### src/rtl/msg_drop_scheduler.sv
// msg_drop_scheduler: per-message drop policy controller driving msg_dropper.drop
// Snoops the msg_in Avalon-ST handshake (mon_*) and commits one drop decision per
// message at SOP accept, frozen until EOP accept.
// Policies (cfg_mode): 0 pass-all, 1 drop-all, 2 one-in-cfg_period, 3 token bucket
// (cfg_burst capacity, cfg_refill tokens every cfg_interval cycles).
// Ports: clk, rst_n (async active-low); mon_valid/ready/sop/eop snooped beats;
// cfg_* policy config; cfg_load reloads bucket, timer and message index;
// stat_clr clears statistics; drop to dropper; tokens bucket level;
// drop_cnt/pass_cnt saturating message statistics.
// Optional: define MSG_DROP_SCHED_STATS_EN to build the statistics counters,
// otherwise drop_cnt/pass_cnt read 0 and stat_clr is ignored.
module msg_drop_scheduler #(
  parameter int TOK_W = 16,
  parameter int TMR_W = 16,
  parameter int CNT_W = 32
) (
  input  logic             clk,
  input  logic             rst_n,
  input  logic             mon_valid,
  input  logic             mon_ready,
  input  logic             mon_sop,
  input  logic             mon_eop,
  input  logic [1:0]       cfg_mode,
  input  logic [TOK_W-1:0] cfg_period,
  input  logic [TOK_W-1:0] cfg_refill,
  input  logic [TMR_W-1:0] cfg_interval,
  input  logic [TOK_W-1:0] cfg_burst,
  input  logic             cfg_load,
  input  logic             stat_clr,
  output logic             drop,
  output logic [TOK_W-1:0] tokens,
  output logic [CNT_W-1:0] drop_cnt,
  output logic [CNT_W-1:0] pass_cnt
);
  typedef enum logic {IDLE, IN_MSG} state_t;
  state_t state, state_nxt;
  logic [TMR_W-1:0] timer, timer_nxt;
  logic [TOK_W-1:0] idx, idx_nxt, tok_nxt;
  logic [TOK_W:0] tok_sum, tok_cap;
  logic acc, sop_acc, eop_acc, commit, wrap, consume, decide, drop_nxt;
  assign acc = mon_valid & mon_ready;
  assign sop_acc = acc & mon_sop;
  assign eop_acc = acc & mon_eop;
  always_ff @(posedge clk or negedge rst_n)
    if (!rst_n) state <= IDLE;
    else state <= state_nxt;
  // Non-SOP beats in IDLE and SOP beats in IN_MSG are protocol errors and ignored.
  always_comb begin
    state_nxt = state;
    commit = 1'b0;
    if (state == IDLE) begin
      commit = sop_acc;
      state_nxt = (sop_acc && !eop_acc) ? IN_MSG : IDLE;
    end else if (eop_acc && !mon_sop) state_nxt = IDLE;
  end
  assign wrap = (cfg_interval != '0) && (timer >= cfg_interval - TMR_W'(1));
  assign timer_nxt = (cfg_load || wrap || cfg_interval == '0) ? '0 : timer + TMR_W'(1);
  // A pass in mode 3 normally sees a nonzero bucket; the guard covers the one-cycle
  // lag after a switch into mode 3 so the bucket never underflows.
  assign consume = commit & ~drop & (cfg_mode == 2'd3) & (tokens != '0);
  // One extra bit so refill on top of a nearly full bucket cannot wrap before the cap.
  assign tok_sum = {1'b0, tokens} - (TOK_W+1)'(consume) + (wrap ? {1'b0, cfg_refill} : '0);
  assign tok_cap = (tok_sum > {1'b0, cfg_burst}) ? {1'b0, cfg_burst} : tok_sum;
  assign tok_nxt = cfg_load ? cfg_burst : wrap ? tok_cap[TOK_W-1:0] : tok_sum[TOK_W-1:0];
  assign idx_nxt = cfg_load ? '0 :
                   !commit ? idx :
                   (cfg_period <= TOK_W'(1) || idx >= cfg_period - TOK_W'(1)) ? '0 :
                   idx + TOK_W'(1);
  // Decision is taken on the post-update bucket/index so back-to-back messages see
  // the effect of the previous commit.
  assign decide = (cfg_mode == 2'd0) ? 1'b0 :
                  (cfg_mode == 2'd1) ? 1'b1 :
                  (cfg_mode == 2'd2) ? (cfg_period != '0 && idx_nxt == cfg_period - TOK_W'(1)) :
                  (tok_nxt == '0);
  assign drop_nxt = (state_nxt == IDLE) ? decide : drop;
  always_ff @(posedge clk or negedge rst_n)
    if (!rst_n) begin
      drop <= 1'b0;
      tokens <= '0;
      timer <= '0;
      idx <= '0;
    end else begin
      drop <= drop_nxt;
      tokens <= tok_nxt;
      timer <= timer_nxt;
      idx <= idx_nxt;
    end
`ifdef MSG_DROP_SCHED_STATS_EN
  always_ff @(posedge clk or negedge rst_n)
    if (!rst_n) begin
      drop_cnt <= '0;
      pass_cnt <= '0;
    end else begin
      drop_cnt <= stat_clr ? '0 : (commit && drop && !(&drop_cnt)) ? drop_cnt + CNT_W'(1) : drop_cnt;
      pass_cnt <= stat_clr ? '0 : (commit && !drop && !(&pass_cnt)) ? pass_cnt + CNT_W'(1) : pass_cnt;
    end
`else
  logic stats_unused;
  assign stats_unused = stat_clr;
  assign drop_cnt = '0;
  assign pass_cnt = '0;
`endif
endmodule
### config.mk
export PLATFORM = ihp-sg13g2
export DESIGN_NAME = msg_drop_scheduler
export DESIGN_NICKNAME = d
export VERILOG_FILES = /design/src/rtl/msg_drop_scheduler.sv
export SDC_FILE = /design/constraint.sdc
export NUM_CORES = 1
export LEC_CHECK = 0
export BUFFER_PORTS_ARGS = -buffer_cell sg13g2_buf_2
export CORE_MARGIN = 17
export CORE_UTILIZATION = 30
export CTS_CLUSTER_DIAMETER = 60
export DETAILED_ROUTE_END_ITERATION = 6
export PLACE_DENSITY = 0.51
export REMOVE_ABC_BUFFERS = 1
export SLEW_MARGIN = 20
export SYNTH_ARGS = -nofsm -noshare
export SYNTH_HDL_FRONTEND = slang
export SYNTH_SLANG_ARGS = --single-unit
### constraint.sdc
create_clock -name clk -period 6.2 [get_ports clk]
set_clock_uncertainty 0.1 [all_clocks]
set_input_delay 0.93 -clock clk [delete_from_list [all_inputs] [get_ports clk]]
set_output_delay 0.93 -clock clk [all_outputs]
set_load 0.01 [all_outputs]
== Word-level counts from Yosys, hierarchy flattened ==
Index checks and enable logic that the tools add are counted.

* Register bits after elaboration: 50
* Input port bits: 74
* Output and inout bits: 81
* Logic and storage cells: 56

* $add $sub $neg: 6
* Order comparisons: 4
* Equal/unequal tests: 4
* Mux-type cells: 15
* Bitwise gates (word level): 7
* Reductions and logical operators: 15

{| class="wikitable"
|+ Operator list
! operator !! count
|-
| 16-bit two-way mux || 8
|-
| 16-bit nonzero test || 3
|-
| 16-bit by 1-bit adder with 16-bit output, second input constant || 2
|-
| 16-bit >= comparator || 2
|-
| 16-bit logical NOT || 2
|-
| 16-bit by 1-bit subtractor with 16-bit output, second input constant || 2
|-
| 17-bit by 16-bit adder with 17-bit output || 1
|-
| 17-bit by 16-bit > comparator with 1-bit output || 1
|-
| 16-bit by 1-bit subtractor with 17-bit output || 1
|-
| 16-bit equality test || 1
|-
| 16-bit by 1-bit less-or-equal comparator with 1-bit output, second input constant || 1
|-
| 1-bit two-way mux || 7
|-
| 1-bit AND || 6
|-
| 2-bit equality test, second input constant || 2
|-
| 1-bit logical AND || 4
|-
| 1-bit logical OR || 3
|-
| 2-bit by 1-bit equality test with 1-bit output, second input constant || 1
|-
| 1-bit logical NOT || 2
|-
| 2-bit logical NOT || 1
|-
| 1-bit inverter || 1
|}

== Logic depth before layout (Yosys ltp) ==
Gate-level depths: netlist of run 1.

* Word-level depth: 16
* Mapped depth: 32
* Mapped depth without buffers: 20

== Least setup slack after synthesis of run 1 ==
Ideal clock, no wire load.

* Kind: input -> register
* Start point: in cfg_interval[8]
* End point: reg drop
* Setup time: 0.138 ns
* Arrival: 4.382 ns
* Data required time: 5.962 ns
* Setup slack: 1.580 ns
* Cell stages on the path: 29
* Buffers on the path: 9
* Path through: buf_4 nor4_2 nand4_1 buf_2 or3_1 buf_4 mux2_1 or3_1 buf_4 o21ai_1 buf_2 a21o_2 buf_8 a21o_1 a221oi_1 and2_1 a221oi_1 buf_2 or4_1 a221oi_1 buf_1 or2_1 nand3_1 nor4_1 a221oi_1 a221oi_1 buf_4 mux2_1 a221oi_1

* Cells in the longest elaborated chain, start to end: 13
* Elaborated cells between the ends (all ways): 14
* Classes of those cells: add/sub: 2; order compare: 2; mux: 7; reduce/logical: 3

{| class="wikitable"
|+ Ends and longest elaborated chain
! what !! RTL line !! RTL
|-
| start: declaration || 26 || <nowiki>input logic [TMR_W-1:0] cfg_interval,</nowiki>
|-
| 16-bit by 1-bit subtractor with 16-bit output || 56 || <nowiki>assign wrap = (cfg_interval != '0) && (timer >= cfg_interval - TMR_W'(1));</nowiki>
|-
| 16-bit >= comparator || 56 ||
|-
| 1-bit logical AND (*) || 56 ||
|-
| 16-bit two-way mux || 62 || <nowiki>assign tok_sum = {1'b0, tokens} - (TOK_W+1)'(consume) + (wrap ? {1'b0, cfg_refill} : '0);</nowiki>
|-
| 17-bit by 16-bit adder with 17-bit output || 62 ||
|-
| 17-bit by 16-bit > comparator with 1-bit output || 63 || <nowiki>assign tok_cap = (tok_sum > {1'b0, cfg_burst}) ? {1'b0, cfg_burst} : tok_sum;</nowiki>
|-
| 16-bit two-way mux || 63 ||
|-
| 16-bit two-way mux (*) (2 in series) || 64 || <nowiki>assign tok_nxt = cfg_load ? cfg_burst : wrap ? tok_cap[TOK_W-1:0] : tok_sum[TOK_W-1:0];</nowiki>
|-
| 16-bit logical NOT (*) || 74 || <nowiki>(tok_nxt == '0);</nowiki>
|-
| 1-bit two-way mux (*) || 73 || <nowiki>(cfg_mode == 2'd2) ? (cfg_period != '0 && idx_nxt == cfg_period - TOK_W'(1)) :</nowiki>
|-
| 1-bit two-way mux (*) || 72 || <nowiki>(cfg_mode == 2'd1) ? 1'b1 :</nowiki>
|-
| 1-bit two-way mux (*) || 71 || <nowiki>assign decide = (cfg_mode == 2'd0) ? 1'b0 :</nowiki>
|-
| end signal: assignment || 83 || <nowiki>drop <= drop_nxt;</nowiki>
|-
| end: declaration || 30 || <nowiki>output logic drop,</nowiki>
|}

Mark *: on every way between the ends. The rest lies on a longest branch, timed or not.
A chain may end at the register's enable or synchronous reset.

== Final worst setup path of run 1 ==
* Start point: in cfg_interval[3]
* End point: reg tokens[11]

* Cells in the longest elaborated chain, start to end: 9
* Elaborated cells between the ends (all ways): 10
* Classes of those cells: add/sub: 2; order compare: 2; mux: 4; reduce/logical: 2

{| class="wikitable"
|+ Ends and longest elaborated chain
! what !! RTL line !! RTL
|-
| 16-bit by 1-bit subtractor with 16-bit output || 56 ||
|-
| 16-bit >= comparator || 56 ||
|-
| 1-bit logical AND (*) || 56 ||
|-
| 16-bit two-way mux || 62 ||
|-
| 17-bit by 16-bit adder with 17-bit output || 62 ||
|-
| 17-bit by 16-bit > comparator with 1-bit output || 63 ||
|-
| 16-bit two-way mux || 63 ||
|-
| 16-bit two-way mux (*) (2 in series) || 64 ||
|-
| net tok_nxt[11] || 38 || <nowiki>logic [TOK_W-1:0] idx, idx_nxt, tok_nxt;</nowiki>
|-
| end signal: assignment || 84 || <nowiki>tokens <= tok_nxt;</nowiki>
|-
| end: declaration || 31 || <nowiki>output logic [TOK_W-1:0] tokens,</nowiki>
|}

Mark *: on every way through the listed nets, which the timed path passes. The rest lies on a longest branch.

==> results of run 1 <==
-- cell families (layout without fill, tap and decap cells) --
kind of cell	Yosys count	count (layout)	synth area share (%)
AND/OR/NAND/NOR	588	588	36.4
AO/OA/AOI/OAI	324	324	23.3
flip-flops	50	50	17.1
multiplexers	20	20	2.53
buffers and inverters	238	234	12.7
XOR/XNOR	78	78	7.90
other	1	64	0.0506
-- worst min path at each step --
stage                     depth (start not counted)     start       end
after floorplan                                   1  timer[0]  timer[0]
after global placement                            1  timer[0]  timer[0]
after detailed placement                          1  timer[0]  timer[0]
after CTS                                         1  timer[0]  timer[0]
after global routing                              1  timer[0]  timer[0]
final                                             1  timer[0]  timer[0]
-- worst max-delay path, cell delays in order --
cell	delay, ps
buf_2	80
nor3_2	180
nand4_1	330
or3_1	260
mux2_1	180
or3_1	160
o21ai_1	180
a21oi_2	230
buf_1	230
buf_2	180
buf_1	180
nor2_1	90
o21ai_1	150
nand4_1	260
o21ai_1	210
nor2_1	80
a221oi_1	320
or2_1	160
nand3_1	100
nor4_1	200
a221oi_1	90
a221oi_1	210
buf_1	210
buf_1	190
mux2_1	190
-- synthesized netlist by cell type, types with 30 or more instances --
cell      number
nor2_1       151
buf_1        147
o21ai_1      125
nand2_1      121
a21oi_1       96
inv_1         63
xnor2_1       59
nand3_1       51
dfrbpq_1      50
a221oi_1      43
nor3_1        42
nand2b_1      35
nor2b_1       30
-- power by group --
group / switching (mW) / internal (mW) / total [mW]
logic: 0.937 / 0.583 / 1.52
clock network: 0.0922 / 0.110 / 0.204
registers: 0.0509 / 0.531 / 0.582
total: 1.08 / 1.22 / 2.31
-- placed cells by master (no fill, tap or decap), types with 27 or more instances in the layout --
| cell | n |
|---|---|
| nor2_1 | 151 |
| o21ai_1 | 125 |
| nand2_1 | 121 |
| a21oi_1 | 96 |
| buf_2 | 91 |
| inv_1 | 69 |
| buf_1 | 65 |
| tielo | 64 |
| xnor2_1 | 59 |
| nand3_1 | 51 |
| dfrbpq_1 | 50 |
| a221oi_1 | 43 |
| nor3_1 | 42 |
| nand2b_1 | 35 |
| nor2b_1 | 30 |
| a22oi_1 | 29 |
| a21o_1 | 27 |
-- flip-flops by register name, summed over array words and instances (netlist names) --
register	flops
state	1
timer	16
tokens	16
drop	1
idx	16
-- routing by layer --
metal	global-route usage, %	share of wire, %
Metal5	0	0
Metal4	0.0405	2.1
Metal3	11.5	44
Metal2	17.9	54
-- per-stage QoR --
step	std cells	hold WS [ps]	area (sq um)	utilization, %	power, mW
after floorplan	1187	184	13300	-	1.66
after global placement	1343	217	14600	31.1	2.09
after detailed placement	1343	211	14600	31.1	2.10
after CTS	1358	220	14900	31.7	2.31
after global routing	1358	232	14900	31.7	2.51
final	1358	220	14900	31.7	2.31
-- cell type report --
class                      instances  area (sq um)
timing repair buffer             156          1300
sequential                        50          2450
multi-input combinational       1010         10100
inverter                          63           343
fill                            3338         32100
clock buffer                       9           212
clock inverter                     6          32.7
tie                               64           464
==> impl_metrics.csv, run 1 <==
group,metric,value,unit
setup_path,critPathMaxFanout,7,
sta,hold_violations,0,
setup_path,crit_start,"cfg_interval[3]",
setup_path,r2r.worst_path.cells,24,
cts,holdBufCountCts,0,
setup_path,end_kind,"register",
setup_path,timing.rr.start,"timer[2]",
yosys,synthCells,1299,
routing,drt_wl_total,35.8,mm
die,die_x,253,um
setup_path,r2r_end,"tokens[11]",
sta,finalCritPeriodShare,90.9,%
sta,slew_violations,0,
cts,cts_buffers,9,
place,port_buffers,89,
yosys,yosys.area.top_type,"dfrbpq_1",
routing,route.metal3.wl,15.8,mm
routing,dr_wl_metal4,765,um
routing,routedWlPerCell,26.4,um
cts,cts_sinks,50,
yosys,ys_seq_area_share,17.1,%
die,io_pins,155,
global_routing,grt_usage,7.19,%
place,place_congestion,0.517,
layout,drive_gt1_share,8.62,%
yosys,netlist.area_leader.share,17.1,%
cts,clk_path_buf_depth,2,
setup_path,cp.required,6170,ps
layout,diodes,0,
cts,tritoncts,"built",
global_routing,grt_pass1_vias,8579,
die,rows,57,
routing,wl_metal2,19.3,mm
global_routing,grt_pass1_wl,55.4,mm
setup_path,worstSetupPathType,"in2reg",
sta,relSlewSlack,74.5,%
setup_path,cp-start-kind,"input pin",
sta,drv_fanout,0,
sta,fmax,177,MHz
global_routing,grt.overflow.total,0,
setup_path,crit_end,"tokens[11]",
routing,drt_iter0_markers,491,
place,dp.final_hpwl,29.9,mm
routing,ant_nets,0,
layout,final_nets,1428,
sta,period_needed,5630,ps
place,pre_cts_slack,431,ps
cts,cts_htree_levels,3,
worst_hold_path,hold_path_class,"reg2reg",
sta,tightest_slew,639,ps
power,power_density,155,nW/um^2
routing,drc,0,
cts,clock-root-buffer,"buf_8",
die,num_tap_cells,0,
yosys,ys_top_cells_by_area,"dfrbpq_1, o21ai_1, nor2_1, buf_1, nand2_1",
global_routing,grt_max_degree,9,
die,die_y,253,um
yosys,ys_ff_latch,50,
cts,clock_latency,180,ps
power,ir_worst_vdd,3.24,mV
routing,first_pass_iters,5,
layout,area_growth,3.68,%
yosys,synthesis.area,14300,sq um
sta,postLayoutSetupSlackWorst,566,ps
sta,fin_setup_tns,0,ps
sta,grt_setup_unrepaired,"false",
routing,vias_per_cell,6.30,
cts,clk_pin_slew,30,ps
routing,vias,8551,
die,fp.coreArea,47000,sq um
sta,setup_viol,0,
yosys,ys_types,38,
flow_run,max_cap_violations,0,
run_status,outcome,"finished clean",
power,leakage,2020,nW
global_routing,antenna_found_initial,0,
setup_path,worst-endpoint-arrival,5600,ps
setup_path,r2r_slack,1600,ps
yosys,ys.flop_type,"dfrbpq_1",
yosys,syn_avg_cell_area,11.0,sq um
die,initial_core_util,30.5,%
die,dieArea,63800,sq um
yosys,yosysWarningCount,1,
cts,cts_resized,0,
cts,post-cts-setup-buffer-count,0,
No activity file was read; power rests on OpenSTA's default activity.
==> inputs of run 2 (changes only) <==
Settings changed: CELL_PAD_IN_SITES_DETAIL_PLACEMENT set to 1, CELL_PAD_IN_SITES_GLOBAL_PLACEMENT set to 2, PLACE_DENSITY 0.51 to 0.78, SETUP_SLACK_MARGIN set to 0.02.
==> run 2 against run 1 <==
  * Sequential share of layout area about the same
  * Final cell count about the same
  * Clock power about the same
  * Clock-buffer cell count unchanged
  * Final area about the same
  * Die area unchanged
  * Via count up 1.6%
  * First-iteration DRC count up 2.4%
  * Flip-flop and latch count unchanged
  * Critical path depth down 2
  * Routed wire length up 8.3%
==> impl_metrics.csv, run 2 (synthesis gave the netlist of run 1 again) <==
group,metric,value,unit
routing,route.metal3.wl,16.9,mm
routing,drt_iter0_markers,503,
cts,clock-root-buffer,"buf_8",
sta,fmax,177,MHz
global_routing,grt_max_degree,9,
routing,dr_wl_metal4,758,um
die,num_tap_cells,0,
cts,clock_latency,180,ps
layout,final_cell_mix,"nor2_1, o21ai_1, nand2_1, a21oi_1, buf_2",
global_routing,grt_usage,7.82,%
place,dpl_cell_area,14600,sq um
cts,holdBufCountCts,0,
power,swShare,47.5,%
layout,diodes,0,
die,die_x,253,um
routing,vias_per_cell,6.39,
power,ir_worst_vdd,3.20,mV
cts,tritoncts,"built",
routing,drc,0,
die,initial_core_util,30.5,%
layout,final_nets,1429,
layout,drive_gt1_share,8.61,%
global_routing,grt_pass1_wl,60.5,mm
sta,drv_fanout,0,
cts,cts_sinks,50,
setup_path,critPathMaxFanout,8,
routing,vias,8685,
power,seq_power_share,25.1,%
worst_hold_path,hold_path_class,"reg2reg",
flow_run,max_cap_violations,0,
place,dp.cells,1344,
cts,cts_resized,0,
sta,hold_violations,0,
cts,post-cts-setup-buffer-count,0,
routing,first_pass_iters,5,
die,dieArea,63800,sq um
die,io_pins,155,
sta,finalCritPeriodShare,91.0,%
setup_path,cp-start-kind,"input pin",
sta,grt_setup_unrepaired,"false",
place,dp.final_hpwl,32.7,mm
place,port_buffers,89,
sta,period_needed,5640,ps
setup_path,worstSetupPathType,"in2reg",
routing,routedWlPerCell,28.6,um
sta,slew_violations,0,
power,p_switching,1.11,mW
power,power_density,157,nW/um^2
sta,tightest_slew,553,ps
sta,setup_viol,0,
power,p_total,2.33,mW
layout,area_growth,3.73,%
routing,drt_wl_total,38.8,mm
cts,cts_htree_levels,3,
global_routing,grt_pass1_vias,9127,
die,fp.coreArea,47000,sq um
setup_path,end_kind,"register",
power,power_frac_clock,8.7,%
run_status,outcome,"finished clean",
sta,relSlewSlack,77.9,%
setup_path,worst-endpoint-arrival,5600,ps
die,rows,57,
power,leakage,1910,nW
layout,final_area,14900,sq um
layout,mostFrequentLayoutCell,"nor2_1",
global_routing,antenna_found_initial,0,
power,combPwrFrac,66.1,%
layout,post-route-util,31.7,%
layout,largestRegisters,"idx (16), timer (16), tokens (16)",
global_routing,grt.overflow.total,0,
layout,finalNonFillerCells,1359,
cts,cts_buffers,9,
die,die_y,253,um
power,internal-power,1.22,mW
cts,clk_path_buf_depth,2,
cts,clk_pin_slew,30,ps
routing,ant_nets,0,
sta,fin_setup_tns,0,ps
place,place_congestion,0.499,
routing,wl_metal2,21.2,mm
setup_path,cp.required,6160,ps
-- run 2: changes by cell type in the layout (fill, tap and decap cells not counted) --
cell | before | now
buf_1 | 65 | 66
-- run 2: power by group through the flow --
stage / sequential [mW] / clock, mW / combinational (mW)
2_1_floorplan: 0.620 / 0 / 1.04
4_1_cts: 0.587 / 0.205 / 1.54
6_report: 0.586 / 0.204 / 1.54
5_1_grt: 0.594 / 0.218 / 1.71
3_3_place_gp: 0.590 / 0 / 1.51
3_5_place_dp: 0.591 / 0 / 1.53
-- run 2: final cells by class --
type                       count  area (sq um)
inverter                      63           343
sequential                    50          2450
clock inverter                 6          32.7
tie                           64           464
fill                        3694         32100
multi-input combinational   1010         10100
timing repair buffer         157          1300
clock buffer                   9           212
-- run 2: path summary, 6_finish.rpt --
| path | start | end | slack [ps] | depth (start not counted) |
|---|---|---|---|---|
| worst max-delay path | cfg_interval[3] | tokens[1] | 560 | 23 |
| min in group asynchronous | rst_n | idx[14] | 910 | 1 |
| worst max register to register | timer[2] | tokens[1] | 1530 | 23 |
| worst min-delay path | timer[0] | timer[0] | 220 | 1 |
| max in group asynchronous | rst_n | timer[4] | 4270 | 4 |
| worst min register to register | timer[0] | timer[0] | 220 | 1 |
-- run 2: metal layers --
layer	vias up	GRT usage (%)	share of wire, %
Metal2	4066	19.8	55
Metal4	0	0	2.0
Metal1	4513	-	-
Metal5	-	0	0
Metal3	106	12.3	44
-- run 2: stage by stage --
stage | hold WS (ps) | worst slack [ps]
2_1_floorplan | 184 | 222
3_3_place_gp | 207 | 460
3_5_place_dp | 212 | 385
4_1_cts | 222 | 566
5_1_grt | 238 | 88.1
6_report | 221 | 559
-- run 2: worst max-delay path, stage by stage --
cell,delay (ps)
buf_2,80
nor3_2,190
nand4_1,300
or3_1,250
mux2_1,160
or3_1,220
o21ai_1,300
a21oi_2,140
buf_1,210
nor2_2,120
a221oi_1,190
and2_1,160
a221oi_1,420
nor3_1,120
a221oi_1,350
xnor2_1,280
o21ai_1,140
a21o_1,120
a221oi_1,100
a221oi_1,220
buf_1,190
buf_1,210
mux2_1,200
